`config.mk`:
```
export PLATFORM = ihp-sg13g2
export DESIGN_NAME = lsu_byte_sequencer_flat
export DESIGN_NICKNAME = d
export VERILOG_FILES = /design/src/rtl/lsu_byte_sequencer_if.sv /design/src/rtl/lsu_byte_sequencer.sv /design/src/flat_wrapper.sv
export SDC_FILE = /design/constraint.sdc
export NUM_CORES = 1
export LEC_CHECK = 0
export BUFFER_PORTS_ARGS = -buffer_cell sg13g2_buf_2
export CAP_MARGIN = 20
export CORE_MARGIN = 20
export CORE_UTILIZATION = 59
export CTS_BUF_LIST = sg13g2_buf_8
export DETAILED_ROUTE_END_ITERATION = 8
export PLACE_DENSITY = 0.89
export SETUP_SLACK_MARGIN = 0.2
export SLEW_MARGIN = 20
export SYNTH_ARGS = -nofsm -noshare
export SYNTH_HDL_FRONTEND = slang
export SYNTH_SLANG_ARGS = --single-unit
```
`constraint.sdc`:
```
create_clock -name clk -period 2.1 [get_ports clk]
set_input_delay 0.42 -clock clk [delete_from_list [all_inputs] [get_ports clk]]
set_output_delay 0.42 -clock clk [all_outputs]
set_load 0.05 [all_outputs]
```
`src/rtl/lsu_byte_sequencer_if.sv`:
```
// Request/response bundle between the MEM stage and lsu_byte_sequencer.
// master = pipeline side, slave = sequencer side.
interface lsu_byte_sequencer_if #(
    parameter int WIDTH = 32
);
    logic             req_valid;
    logic             req_ready;
    logic             req_we;
    logic [2:0]       req_funct3;
    logic [WIDTH-1:0] req_addr;
    logic [WIDTH-1:0] req_wdata;
    logic             rsp_valid;
    logic [WIDTH-1:0] rsp_rdata;
    logic             rsp_err;

    modport master (
        output req_valid, req_we, req_funct3, req_addr, req_wdata,
        input  req_ready, rsp_valid, rsp_rdata, rsp_err
    );

    modport slave (
        input  req_valid, req_we, req_funct3, req_addr, req_wdata,
        output req_ready, rsp_valid, rsp_rdata, rsp_err
    );
endinterface

```
`src/rtl/lsu_byte_sequencer.sv`:
```
// Byte-serial load/store initiator: one memory byte per cycle, LE reassembly.
// Optional LSU_MISALIGN_TRAP_EN rejects misaligned halfword/word requests.
module lsu_byte_sequencer #(
    parameter int               WIDTH     = 32,
    parameter logic [WIDTH-1:0] MMIO_ADDR = 32'h100
) (
    input  logic                  clk,
    input  logic                  rst_n,
    lsu_byte_sequencer_if.slave   bus,
    output logic [2:0]            mem_mode,
    output logic [WIDTH-1:0]      mem_addr,
    output logic [WIDTH-1:0]      mem_wd,
    output logic                  mem_we,
    input  logic [WIDTH-1:0]      mem_rd
);

    typedef enum logic [1:0] {IDLE, XFER, RESP} state_t;

    state_t           state_q, state_d;
    logic             we_q, we_d;
    logic [2:0]       f3_q, f3_d;
    logic [WIDTH-1:0] addr_q, addr_d;
    logic [WIDTH-1:0] wdata_q, wdata_d;
    logic [WIDTH-1:0] buf_q, buf_d;
    logic [1:0]       idx_q, idx_d;
    logic [1:0]       last_q, last_d;
    logic             mmio_q, mmio_d;
    logic             err_q, err_d;

    logic             legal;
    logic             misal;
    logic             xfer;
    logic [WIDTH-1:0] ext;

    always_comb begin
        legal = 1'b0;
        if (bus.req_we) begin
            legal = (bus.req_funct3 == 3'b000) || (bus.req_funct3 == 3'b001) ||
                    (bus.req_funct3 == 3'b010);
        end else begin
            legal = (bus.req_funct3 == 3'b000) || (bus.req_funct3 == 3'b001) ||
                    (bus.req_funct3 == 3'b010) || (bus.req_funct3 == 3'b100) ||
                    (bus.req_funct3 == 3'b101);
        end
`ifdef LSU_MISALIGN_TRAP_EN
        misal = ((bus.req_funct3[1:0] == 2'b01) && bus.req_addr[0]) ||
                ((bus.req_funct3[1:0] == 2'b10) && (bus.req_addr[1:0] != 2'b00));
`else
        misal = 1'b0;
`endif
    end

    always_comb begin
        state_d = state_q;
        we_d    = we_q;
        f3_d    = f3_q;
        addr_d  = addr_q;
        wdata_d = wdata_q;
        buf_d   = buf_q;
        idx_d   = idx_q;
        last_d  = last_q;
        mmio_d  = mmio_q;
        err_d   = err_q;
        case (state_q)
            IDLE: begin
                if (bus.req_valid) begin
                    we_d    = bus.req_we;
                    f3_d    = bus.req_funct3;
                    addr_d  = bus.req_addr;
                    wdata_d = bus.req_wdata;
                    buf_d   = '0;
                    idx_d   = 2'd0;
                    mmio_d  = (bus.req_addr == MMIO_ADDR);
                    err_d   = !legal || misal;
                    last_d  = bus.req_funct3[1] ? 2'd3 :
                              (bus.req_funct3[0] ? 2'd1 : 2'd0);
                    // MMIO loads are a single full-width read
                    if (mmio_d) last_d = 2'd0;
                    if (err_d || (mmio_d && bus.req_we)) state_d = RESP;
                    else                                  state_d = XFER;
                end
            end
            XFER: begin
                if (!we_q) begin
                    if (mmio_q) buf_d = mem_rd;
                    else        buf_d[{idx_q, 3'b000} +: 8] = mem_rd[7:0];
                end
                idx_d = idx_q + 2'd1;
                if (idx_q == last_q) state_d = RESP;
            end
            RESP:    state_d = IDLE;
            default: state_d = IDLE;
        endcase
    end

    always_ff @(posedge clk) begin
        if (!rst_n) begin
            state_q <= IDLE;
            we_q    <= 1'b0;
            f3_q    <= 3'b000;
            addr_q  <= '0;
            wdata_q <= '0;
            buf_q   <= '0;
            idx_q   <= 2'd0;
            last_q  <= 2'd0;
            mmio_q  <= 1'b0;
            err_q   <= 1'b0;
        end else begin
            state_q <= state_d;
            we_q    <= we_d;
            f3_q    <= f3_d;
            addr_q  <= addr_d;
            wdata_q <= wdata_d;
            buf_q   <= buf_d;
            idx_q   <= idx_d;
            last_q  <= last_d;
            mmio_q  <= mmio_d;
            err_q   <= err_d;
        end
    end

    always_comb begin
        ext = buf_q;
        if (!mmio_q) begin
            case (f3_q)
                3'b000:  ext = {{(WIDTH-8){buf_q[7]}}, buf_q[7:0]};
                3'b001:  ext = {{(WIDTH-16){buf_q[15]}}, buf_q[15:0]};
                3'b100:  ext = {{(WIDTH-8){1'b0}}, buf_q[7:0]};
                3'b101:  ext = {{(WIDTH-16){1'b0}}, buf_q[15:0]};
                default: ext = buf_q;
            endcase
        end
    end

    assign xfer = (state_q == XFER);

    always_comb begin
        mem_mode = 3'b000;
        mem_addr = '0;
        mem_wd   = '0;
        mem_we   = 1'b0;
        if (xfer) begin
            mem_addr = addr_q + WIDTH'(idx_q);
            if (we_q) begin
                mem_mode = 3'b011;
                mem_we   = 1'b1;
                mem_wd   = {{(WIDTH-8){1'b0}}, wdata_q[{idx_q, 3'b000} +: 8]};
            end else begin
                mem_mode = mmio_q ? 3'b001 : 3'b101;
            end
        end
    end

    assign bus.req_ready = (state_q == IDLE);
    assign bus.rsp_valid = (state_q == RESP);
    assign bus.rsp_err   = (state_q == RESP) && err_q;
    assign bus.rsp_rdata = ((state_q == RESP) && !we_q && !err_q) ? ext : '0;

endmodule
```
`src/flat_wrapper.sv`:
```
// flat-port wrapper written by rule: the top's interface ports become plain ports
module lsu_byte_sequencer_flat 
#(
    parameter int               WIDTH     = 32,
    parameter logic [WIDTH-1:0] MMIO_ADDR = 32'h100
)
  (clk, rst_n, mem_mode, mem_addr, mem_wd, mem_we, mem_rd, bus_req_valid, bus_req_we, bus_req_funct3, bus_req_addr, bus_req_wdata, bus_req_ready, bus_rsp_valid, bus_rsp_rdata, bus_rsp_err);
  lsu_byte_sequencer_if #(.WIDTH(WIDTH)) bus_i ();
  input  logic clk;
  input  logic rst_n;
  output logic [2:0] mem_mode;
  output logic [WIDTH-1:0] mem_addr;
  output logic [WIDTH-1:0] mem_wd;
  output logic mem_we;
  input  logic [WIDTH-1:0] mem_rd;
  input wire logic [$bits(bus_i.req_valid)-1:0] bus_req_valid;
  input wire logic [$bits(bus_i.req_we)-1:0] bus_req_we;
  input wire logic [$bits(bus_i.req_funct3)-1:0] bus_req_funct3;
  input wire logic [$bits(bus_i.req_addr)-1:0] bus_req_addr;
  input wire logic [$bits(bus_i.req_wdata)-1:0] bus_req_wdata;
  output wire logic [$bits(bus_i.req_ready)-1:0] bus_req_ready;
  output wire logic [$bits(bus_i.rsp_valid)-1:0] bus_rsp_valid;
  output wire logic [$bits(bus_i.rsp_rdata)-1:0] bus_rsp_rdata;
  output wire logic [$bits(bus_i.rsp_err)-1:0] bus_rsp_err;
  assign bus_i.req_valid = bus_req_valid;
  assign bus_i.req_we = bus_req_we;
  assign bus_i.req_funct3 = bus_req_funct3;
  assign bus_i.req_addr = bus_req_addr;
  assign bus_i.req_wdata = bus_req_wdata;
  assign bus_req_ready = bus_i.req_ready;
  assign bus_rsp_valid = bus_i.rsp_valid;
  assign bus_rsp_rdata = bus_i.rsp_rdata;
  assign bus_rsp_err = bus_i.rsp_err;
  lsu_byte_sequencer #(.WIDTH(WIDTH), .MMIO_ADDR(MMIO_ADDR)) u_core (.clk(clk), .rst_n(rst_n), .bus(bus_i), .mem_mode(mem_mode), .mem_addr(mem_addr), .mem_wd(mem_wd), .mem_we(mem_we), .mem_rd(mem_rd));
endmodule
```
After elaboration in Yosys (flattened, before gate mapping)
Cells that the tools add are included.
{"block": "op_classes", "add_sub_neg": 3, "eq_ne": 14, "n_shift": 3, "muxes": 26, "n_reduce_logical": 20}
{"op": "$mux 32", "n": 7}
{"op": "$pmux 32 s4", "n": 1}
{"op": "$pmux 32 s2", "n": 1}
{"op": "$add 32x2->32", "n": 1}
{"op": "$bwmux 32", "n": 1}
{"op": "$eq 32x9->1 const B", "n": 1}
{"op": "$shift 8x7->32 const A", "n": 1}
{"op": "$shiftx 32x6->8", "n": 1}
{"op": "$shiftx 8x7->32", "n": 1}
{"op": "$eq 3x3->1 const B", "n": 4}
{"op": "$mux 2", "n": 6}
{"op": "$mux 3", "n": 3}
{"op": "$mux 8", "n": 1}
{"op": "$pmux 2 s2", "n": 2}
{"op": "$neg 5->7", "n": 1}
{"op": "$eq 3x1->1 const B", "n": 2}
{"op": "$logic_not 3->1", "n": 2}
{"op": "$ne 2x2->1 const B", "n": 3}
{"op": "$reduce_and 2->1", "n": 3}
{"op": "$logic_or 1x1->1", "n": 5}
{"op": "$logic_and 1x1->1", "n": 4}
{"op": "$mux 1", "n": 4}
{"op": "$eq 3x2->1 const B", "n": 1}
{"op": "$logic_not 1->1", "n": 3}
{"op": "7 further kinds", "n": 7}
{"block": "word_totals", "reg_bits": 108, "word_cells": 76}

Depth between registers and ports, before layout
Gate-level depths: netlist (run 1).
{"block": "depth", "depth_word": 11, "mapped_depth": 9}

Worst setup path before layout (run 1)
No wires, ideal clock.
{"block": "synth_path", "path_type": "flip-flop to output port", "from": "reg u_core.addr_q[21]", "to": "out mem_addr[31]", "arrival_ns": 1.304, "required_time_ns": 1.680, "path_slack_ns": 0.376, "stages_incl_launch_ff": 7, "n_path_buf": 1, "cell_sequence": "dfrbpq_1 buf_8 and4_2 nand4_1 or4_1 or3_1 a21oi_1"}
{"block": "synth_via", "elab_chain_len": 2}
{"item": "start, declared", "line": "lsu_byte_sequencer.sv:22", "text": "logic [WIDTH-1:0] addr_q, addr_d;"}
{"item": "start signal, assigned", "line": "lsu_byte_sequencer.sv:112", "text": "addr_q <= addr_d;"}
{"item": "$add 32x2->32", "line": "lsu_byte_sequencer.sv:143", "text": "mem_addr = addr_q + WIDTH'(idx_q);"}
{"item": "$mux 32", "line": "lsu_byte_sequencer.sv:142", "text": "if (xfer) begin"}
{"item": "end, declared", "line": "flat_wrapper.sv:12", "text": "output logic [WIDTH-1:0] mem_addr;"}
No other way between the ends.

Final worst setup path (run 1)
{"block": "layout_path", "from": "reg u_core.addr_q[13]", "to": "out mem_addr[30]"}
Same word-level chain as after synthesis.

==> results.ini, run 1 <==
[grt]
gr-usage-all-layers = 0.113
grt_pass1_wl_um = 43900
overflow = 0
grt_max_degree = 17
grt_pass1_vias = 6548
antenna_found_initial = 0

[sta]
relSlewSlack = 0.867
rsz0062_at_grt = yes
fin_setup_tns_ns = 0
finalSetupViolCount = 0
clock.fmax_mhz = 514
final-hold-violation-count = 0
drv_fanout = 1
setup_ws_ns = 0.153
post-route-min-period_ns = 1.95
tightest_slew_ns = 0.334
finalCritPeriodShare = 0.927
slew_violations = 0
final.setup_skew_ns = 0.0101

[logic_synthesis]
synth_compound_area_frac = 0.150
synthDistinctLibCells = 39
synth-xor-area-share = 0.0336
synth_ff_type = dfrbpq_1
synth_area_um2 = 12100
synth_top_area_share = 0.437
muxShareOfSynthArea = 0.0282
yosysWarnings = 1
synth_cells = 831
synth.largest_area_cell = dfrbpq_1
syn_avg_cell_area_um2 = 14.6
synth_simple_gate_area_frac = 0.272
synthTopCellsByArea = dfrbpq_1 (44%), nand2_1 (10%), a21oi_1 (9.5%)
ys_ff_latch = 108
seq_area_frac_synth = 0.437
synth_comb_area_leader = simple AND/OR/NAND/NOR gates

[setup_path]
regToRegEndpoint = u_core.addr_q[21]$_SDFFE_PN0P_
r2r_cells = 8
worst-r2r-setup-slack_ns = 0.62
cp_max_fo = 4
critPathTopFamily = simple AND/OR/NAND/NOR gates
crit-reg2reg-launch = u_core.state_q[0]$_SDFFE_PN0P_
slowest_delay_ns = 0.22
crit_arrival_ns = 1.53
crit_buf_inv = 2
cp-start-kind = flop
required_ns = 1.68
crit_slowest_cell = and4_2
cp_cell_sequence = and4_2 > nand4_1 > buf_2 > nor4_2 > nand3b_1 > a21oi_1 > buf_4
crit_type = flop to output port
end_kind = output port

[cells_and_area]
finalNetCount = 1296
final_cell_mix = buf_2 (181), nand2_1 (172), a21oi_1 (124)
antenna_cells = 0
area_delta_synth_final_pct = 27.9
final_common_cell = buf_2
drive_gt1_frac = 0.218

[floorplan]
die_w_um = 183
core_um2 = 20000
die_y_um = 183
nWellTaps = 0
start_util = 0.605
rows = 37
io_pins = 206
die_area_um2 = 33600

[clock_network]
cts_buffers = 17
hold_buffers = 0
cts_tree = done
cts-root-buf = buf_8
h-tree-depth = 4
clk_pin_slew_ns = 0.03
clk_latency_ns = 0.23
clock_sinks = 108
cts_buffer_depth = 2

[routing]
wire_per_inst_um = 25.4
routed-wl-metal4_um = 1550
drc = 0
ant_nets = 0
wl_um = 30400
drt_first_pass_iters = 6
wl_metal2_um = 16100
via_per_inst = 5.75
vias = 6867
drt_iter0_drc = 568
wl_metal3_um = 12800

[placed_design]
hpwl_um = 23500
io_buffer_count = 181
post-place-ws_ns = 0.341
gp_congestion = 0.592

[hold_path]
min_from = u_core.wdata_q[4]$_SDFFE_PN0P_
hold_path.class = flop to flop
worst_hold_path.endpoint = u_core.wdata_q[4]$_SDFFE_PN0P_
whs_path_depth = 2

[outcome]
violations = max-fanout violations
status = finished with violations

[power]
ir_drop_uv = 5790
power.leakage_uw = 0.365
p_per_area_nw_per_um2 = 306

[run]
max_cap_violations = 0

-- registers in the layout, summed over array words and instances, names as in the netlist --
| name | flops |
|---|---|
| u_core.addr_q | 32 |
| u_core.buf_q | 32 |
| u_core.wdata_q | 32 |
| u_core.f3_q | 3 |
| u_core.idx_q | 2 |
| u_core.last_q | 2 |
| u_core.state_q | 2 |
| u_core.err_q | 1 |
| u_core.mmio_q | 1 |
| u_core.we_q | 1 |
-- tightest hold or removal path: stages, from the launching register on --
cell and delay [ns]:
dfrbpq_1 0.18, nand2_1 0.04, a21oi_1 0.05
-- cell families after synthesis --
group | after synthesis
AO/OA/AOI/OAI | 189
XOR/XNOR | 28
buffers and inverters | 114
flip-flops | 108
multiplexers | 10
other | 2
AND/OR/NAND/NOR | 380
-- worst max path at each step --
| stage | start | endpoint | slack [ns] | depth (start not counted) |
|---|---|---|---|---|
| global placement | u_core.addr_q[21]$_SDFFE_PN0P_ | mem_addr[31] | 0.39 | 6 |
| finish | u_core.addr_q[13]$_SDFFE_PN0P_ | mem_addr[30] | 0.15 | 7 |
| CTS | u_core.addr_q[1]$_SDFFE_PN0P_ | mem_addr[20] | 0.20 | 7 |
| detailed placement | u_core.addr_q[6]$_SDFFE_PN0P_ | mem_addr[20] | 0.34 | 7 |
| floorplan | u_core.addr_q[21]$_SDFFE_PN0P_ | mem_addr[31] | 0.38 | 6 |
| global route | u_core.addr_q[11]$_SDFFE_PN0P_ | mem_addr[30] | 0.07 | 7 |
-- final cells by class --
type	count	area [µm²]
timing repair buffer	307	2740
clock inverter	4	21.8
clock buffer	17	401
sequential	108	5330
inverter	20	111
tie	132	958
fill	906	4530
multi-input combinational	607	5920
-- metal layers --
layer   up-vias  share of wire  track usage
Metal1     3472              -            -
Metal2     3118           0.53        0.295
Metal3      273           0.42        0.169
Metal4        4          0.051      0.00215
Metal5        -        0.00039            0
-- timing repair --
item	in CTS	in global routing
setup buffers	11	30
gates resized for setup	17	46
setup endpoints to repair	24	33
pin swaps	6	14
-- synthesized netlist by cell type (all sizes together) (16+ instances only) --
library cell and n:
nand2 173, a21oi 130, dfrbpq 108, buf 94, nor2 51, a22oi 26, xnor2 26, o21ai 24
inv 20, nand2b 19, nand3 18, nor2b 18, and2 17, nor4 17, nand3b 16
-- through the flow --
step	utilization	instances	instance area [µm²]	hold WS [ns]	power, µW
after floorplan	-	961	13000	0.276	3450
after CTS	0.753	1165	15100	0.302	4720
after global placement	0.723	1133	14500	0.286	3600
after global routing	0.774	1195	15500	0.312	4890
after detailed placement	0.723	1133	14500	0.292	3620
final	0.774	1195	15500	0.300	4740
-- power by group --
group / switching, µW / internal (µW)
clock: 500 / 597
sequential: 60.2 / 2940
combinational: 398 / 245
No activity file was read; power rests on OpenSTA's default activity.
==> run 2: changes to the inputs <==
--- a/config.mk
+++ b/config.mk
@@ -5,6 +5,7 @@
 export SDC_FILE = /design/constraint.sdc
 export NUM_CORES = 1
 export LEC_CHECK = 0
+export ABC_CLOCK_PERIOD_IN_PS = 2300
 export BUFFER_PORTS_ARGS = -buffer_cell sg13g2_buf_2
 export CAP_MARGIN = 20
 export CORE_MARGIN = 20
==> constraint.sdc (replaced) <==
create_clock -name clk -period 2.3 [get_ports clk]
set_input_delay 0.46 -clock clk [delete_from_list [all_inputs] [get_ports clk]]
set_output_delay 0.46 -clock clk [all_outputs]
set_load 0.05 [all_outputs]
==> run 2 against run 1 <==
Against the previous run: the flow still finishes with violations (max-fanout violations); critical path depth is the same; sequential power shrank 9.0%; critical path type unchanged; sequential cell count is the same; critical endpoint is now mem_addr[22]; global-route usage shrank 0.30 points; largest power group unchanged; hold slack lost 0.00088 ns; largest cell class unchanged; design area shrank 3.5%; setup slack gained 0.14 ns; clock skew shrank 0.0051 ns; register-to-register slack gained 0.04 ns.
==> results.ini, run 2 (synthesized netlist as in run 1, its figures left out) <==
[outcome]
status = finished with violations
violations = max-fanout violations

[grt]
grt_pass1_vias = 6482  ; -1.0%
grt_max_degree = 17  ; unchanged
antenna_found_initial = 0  ; unchanged
gr-usage-all-layers = 0.110  ; -0.00299
overflow = 0  ; unchanged
grt_pass1_wl_um = 42900  ; -2.2%

[cells_and_area]
multiInputGateArea_um2 = 5860  ; -1.0%
area_delta_synth_final_pct = 23.4
largestRegisters = u_core.addr_q x32, u_core.buf_q x32, u_core.wdata_q x32
finalNetCount = 1256  ; -3.1%
fill_cells = 953  ; +5.2%
fin_cells = 1155  ; -3.3%
final_common_cell = buf_2
final_cell_mix = buf_2 (183), nand2_1 (172), a21oi_1 (127)
final_area_um2 = 14900  ; -3.5%
drive_gt1_frac = 0.190  ; -0.0280
regArea_um2 = 5290  ; -0.68%
antenna_cells = 0  ; unchanged

[setup_path]
crit_top_cell = buf_2
crit_cells = 7  ; unchanged
critPathTopFamily = simple AND/OR/NAND/NOR gates
crit-reg2reg-launch = u_core.idx_q[1]$_SDFFE_PN0P_
crit_slowest_cell = dfrbpq_1
cp-start-kind = flop
crit_arrival_ns = 1.54  ; about the same
end_kind = output port
regToRegEndpoint = u_core.buf_q[19]$_SDFFE_PN0P_
cp_cell_sequence = and4_1 > a22oi_1 > buf_2 > nor3_2 > nand3_1 > a21oi_1 > buf_2
slowest_delay_ns = 0.24  ; +0.02 ns
crit_type = flop to output port
worst-r2r-setup-slack_ns = 0.66  ; +0.04 ns
crit_buf_inv = 2  ; unchanged
worstSetupStartpoint = u_core.addr_q[3]$_SDFFE_PN0P_
required_ns = 1.84  ; +0.16 ns
r2r_cells = 8  ; unchanged
crit_path_end = mem_addr[22]
cp_max_fo = 8  ; +4

[floorplan]
die_w_um = 183  ; unchanged
io_pins = 206  ; unchanged
nWellTaps = 0  ; unchanged
core_um2 = 20000  ; unchanged
die_area_um2 = 33600  ; unchanged
start_util = 0.605  ; unchanged
rows = 37  ; unchanged
die_y_um = 183  ; unchanged

[routing]
vias = 6396  ; -6.9%
drt_iter0_drc = 411  ; -28%
via_per_inst = 5.54  ; -3.6%
ant_nets = 0  ; unchanged
drc = 0  ; unchanged
wire_per_inst_um = 24.1  ; -5.2%
wl_um = 27900  ; -8.4%
drt_first_pass_iters = 4  ; -2

[sta]
rsz0062_at_grt = yes
post-route-min-period_ns = 2.00
tightest_slew_ns = 0.491  ; +0.157 ns
drv_fanout = 1  ; unchanged
setup_ws_ns = 0.297  ; +0.144 ns
finalSetupViolCount = 0  ; unchanged
relSlewSlack = 0.804  ; -0.0626
final.setup_skew_ns = 0.00496  ; -0.00514 ns
fin_setup_tns_ns = 0  ; unchanged
final-hold-violation-count = 0  ; unchanged
clock.fmax_mhz = 499
slew_violations = 0  ; unchanged
finalCritPeriodShare = 0.871

[clock_network]
h-tree-depth = 4  ; unchanged
clk_latency_ns = 0.23  ; about the same
cts_buffer_depth = 2  ; unchanged
clk_pin_slew_ns = 0.03  ; about the same
clock_sinks = 108  ; unchanged
cts_buffers = 17  ; unchanged
hold_buffers = 0  ; unchanged
cts-root-buf = buf_8
cts_tree = done

[placed_design]
io_buffer_count = 181  ; unchanged
gp_congestion = 0.592  ; about the same
hpwl_um = 23400  ; -0.67%
placed_area_um2 = 14400  ; -0.29%
dp_cells = 1128  ; -0.44%
post-place-ws_ns = 0.475  ; +0.134 ns

[power]
p_per_area_nw_per_um2 = 287  ; -6.3%
power.leakage_uw = 0.390  ; +6.9%
p_total_uw = 4290  ; -9.6%
ir_drop_uv = 6010  ; +3.8%

[hold_path]
min_from = u_core.wdata_q[17]$_SDFFE_PN0P_
hold_path.class = flop to flop

[run]
max_cap_violations = 0  ; unchanged

## run 2: cell types whose count changed in the layout (fill, tap and decap cells not counted), sizes merged
cell / delta
buf: -40
## run 2: worst min path at each step
| stage | end | slack [ns] | cells after the start |
|---|---|---|---|
| floorplan | u_core.f3_q[1]$_SDFFE_PN0P_ | 0.28 | 2 |
| global placement | u_core.f3_q[1]$_SDFFE_PN0P_ | 0.28 | 2 |
| detailed placement | u_core.wdata_q[17]$_SDFFE_PN0P_ | 0.29 | 2 |
| CTS | u_core.wdata_q[17]$_SDFFE_PN0P_ | 0.30 | 2 |
| global route | u_core.buf_q[0]$_SDFFE_PN0P_ | 0.32 | 2 |
| finish | u_core.wdata_q[17]$_SDFFE_PN0P_ | 0.30 | 2 |
## run 2: routing by layer
| layer | global-route usage | wire length, µm | vias up |
|---|---|---|---|
| Metal4 | 0.000672 | 789 | 0 |
| Metal2 | 0.287 | 15000 | 2858 |
| Metal1 | - | - | 3397 |
| Metal3 | 0.166 | 12100 | 141 |
| Metal5 | 0 | 0 | - |
## run 2: worst register-to-register path, delay by kind of cell (launching register included)
kind,cells,stage delay [ns]
AOI/OAI and AO/OA,1,0.12
and+or+nand+nor,3,0.40
DFF,1,0.20
buffers and inverters,4,0.80
## run 2: per-stage QoR
step | util | hold WS (ns)
after floorplan | - | 0.276
after global placement | 0.721 | 0.285
after detailed placement | 0.721 | 0.292
after CTS | 0.743 | 0.301
after global routing | 0.747 | 0.316
final | 0.747 | 0.299
## run 2: cell type report
class	instances	share of cell area
multi-input cells	607	0.392
flip-flops and latches	108	0.354
repair buffers	267	0.153
tie cells	132	0.0641
clock buffers	17	0.0268
inverters	20	0.00729
clock inverters	4	0.00146
## run 2: timing repair
item	in CTS	in global routing
resized for setup	0	6
endpoints found under the setup margin	0	15
setup buffers	0	6
## run 2: where the power goes
part | switching (µW) | internal (µW)
sequential | 55.5 | 2680
clock | 455 | 545
combinational | 345 | 209
total | 855 | 3430
==> run 3: changes to the inputs <==
--- a/config.mk
+++ b/config.mk
@@ -13,6 +13,7 @@
 export CTS_BUF_LIST = sg13g2_buf_8
 export DETAILED_ROUTE_END_ITERATION = 8
 export PLACE_DENSITY = 0.89
+export REMOVE_ABC_BUFFERS = 1
 export SETUP_SLACK_MARGIN = 0.2
 export SLEW_MARGIN = 20
 export SYNTH_ARGS = -nofsm -noshare
==> run 3 against run 2 <==
Against the previous run: the run still ends with max-fanout violations unresolved; global-route usage down 0.17 points; core utilization about the same; clock skew up 0.00055 ns; first-iteration DRC count down 10%; design area about the same; combinational power about the same; critical path type unchanged; critical endpoint is now mem_addr[31].
==> results.ini, run 3 (synthesized netlist as in run 1, its figures left out) <==
[outcome]
violations = max-fanout violations
status = finished with violations

[routing]
ant_nets = 0  ; unchanged
drt_first_pass_iters = 5  ; +1
wire_per_inst_um = 24.2  ; +0.38%
via_per_inst = 5.60  ; +1.2%
drt_iter0_drc = 369  ; -10%
vias = 6466  ; +1.1%
wl_um = 27900  ; +0.29%
drc = 0  ; unchanged

[floorplan]
io_pins = 206  ; unchanged
core_um2 = 20000  ; unchanged
die_y_um = 183  ; unchanged
die_area_um2 = 33600  ; unchanged
start_util = 0.605  ; unchanged
rows = 37  ; unchanged
nWellTaps = 0  ; unchanged
die_w_um = 183  ; unchanged

[clock_network]
cts_buffers = 17  ; unchanged
h-tree-depth = 4  ; unchanged
clock_sinks = 108  ; unchanged
hold_buffers = 0  ; unchanged
cts_tree = done
cts_buffer_depth = 2  ; unchanged
clk_latency_ns = 0.23  ; about the same
cts-root-buf = buf_8
clk_pin_slew_ns = 0.03  ; about the same

[sta]
finalSetupViolCount = 0  ; unchanged
clock.fmax_mhz = 485  ; -2.8%
finalCritPeriodShare = 0.896  ; +0.0250
final.setup_skew_ns = 0.00551  ; +0.000546 ns
final-hold-violation-count = 0  ; unchanged
fin_setup_tns_ns = 0  ; unchanged
tightest_slew_ns = 0.491  ; +0.0000103 ns
relSlewSlack = 0.804  ; about the same
rsz0062_at_grt = yes
drv_fanout = 1  ; unchanged
slew_violations = 0  ; unchanged
post-route-min-period_ns = 2.06  ; +0.0576 ns

[setup_path]
required_ns = 1.84  ; about the same
end_kind = output port
crit_type = flop to output port
cp-start-kind = flop
cp_max_fo = 8  ; unchanged
crit_arrival_ns = 1.60  ; +0.06 ns

[cells_and_area]
area_delta_synth_final_pct = 23.3  ; about the same
drive_gt1_frac = 0.189  ; -0.000702
antenna_cells = 0  ; unchanged
finalNetCount = 1255  ; -0.080%
largestRegisters = u_core.addr_q x32, u_core.buf_q x32, u_core.wdata_q x32
final_common_cell = buf_2
final_cell_mix = buf_2 (183), nand2_1 (172), a21oi_1 (127)
fill_cells = 957  ; +0.42%
fin_util = 0.746  ; about the same

[power]
ir_drop_uv = 3870  ; -36%
p_per_area_nw_per_um2 = 287  ; about the same
power.leakage_uw = 0.388  ; -0.59%

[grt]
grt_pass1_wl_um = 42200  ; -1.8%
antenna_found_initial = 0  ; unchanged
gr-usage-all-layers = 0.108  ; -0.00173
grt_pass1_vias = 6363  ; -1.8%
overflow = 0  ; unchanged
grt_max_degree = 17  ; unchanged

[hold_path]
hold_path.class = flop to flop

[placed_design]
hpwl_um = 22800  ; -2.3%
gp_congestion = 0.565  ; -4.6%
io_buffer_count = 181  ; unchanged

[run]
max_cap_violations = 0  ; unchanged

## run 3: repair_timing
item	CTS	global route
setup endpoints to repair	2	13
setup buffers	0	3
resized for setup	1	4
pin swaps	0	5
## run 3: per-layer routing
metal	share of wire	GRT usage	wire length (µm)	vias to the layer above
Metal4	0.036	0.000672	1010	0
Metal3	0.43	0.164	11900	203
Metal2	0.54	0.282	15000	2872
Metal5	0	0	0	-
Metal1	-	-	-	3391
## run 3: area by class of cell
type / instances / area (µm²) / area share
inverters: 20 / 109 / 0.00729
clock inverters: 4 / 21.8 / 0.00146
multi-input cells: 607 / 5870 / 0.393
clock buffers: 17 / 401 / 0.0269
repair buffers: 266 / 2280 / 0.153
tie cells: 132 / 958 / 0.0642
flip-flops and latches: 108 / 5290 / 0.354
## run 3: worst max-delay path, stage by stage (launching register included)
cell      delay [ns]
dfrbpq_1        0.25
and3_1          0.16
a22oi_1         0.17
buf_4           0.16
or4_1           0.23
or3_1           0.16
a21oi_1         0.08
buf_2           0.16
## run 3: report_power, final
part	internal [µW]	switching (µW)
logic	211	342
registers	2680	56.4
clock network	545	456
## run 3: path summary, 6_finish.rpt
kind                                        start                               to  slack [ns]  cells after the start
hold / removal    u_core.wdata_q[11]$_SDFFE_PN0P_  u_core.wdata_q[11]$_SDFFE_PN0P_        0.30                      2
setup / recovery    u_core.addr_q[0]$_SDFFE_PN0P_                     mem_addr[31]        0.24                      7
setup reg to reg   u_core.state_q[0]$_SDFFE_PN0P_    u_core.buf_q[27]$_SDFFE_PN0P_        0.60                      6
hold reg to reg   u_core.wdata_q[11]$_SDFFE_PN0P_  u_core.wdata_q[11]$_SDFFE_PN0P_        0.30                      2
## run 3: stage by stage
step           setup slack [ns]  total power, µW  std cells  hold slack (ns)  area, µm²
2_1_floorplan            -0.374             3100        867            0.276      12200
3_3_place_gp              0.490             3290       1130            0.285      14500
4_1_cts                   0.203             4290       1151            0.302      14900
6_report                  0.239             4290       1154            0.297      14900
5_1_grt                   0.161             4420       1154            0.318      14900
3_5_place_dp              0.431             3300       1130            0.292      14500
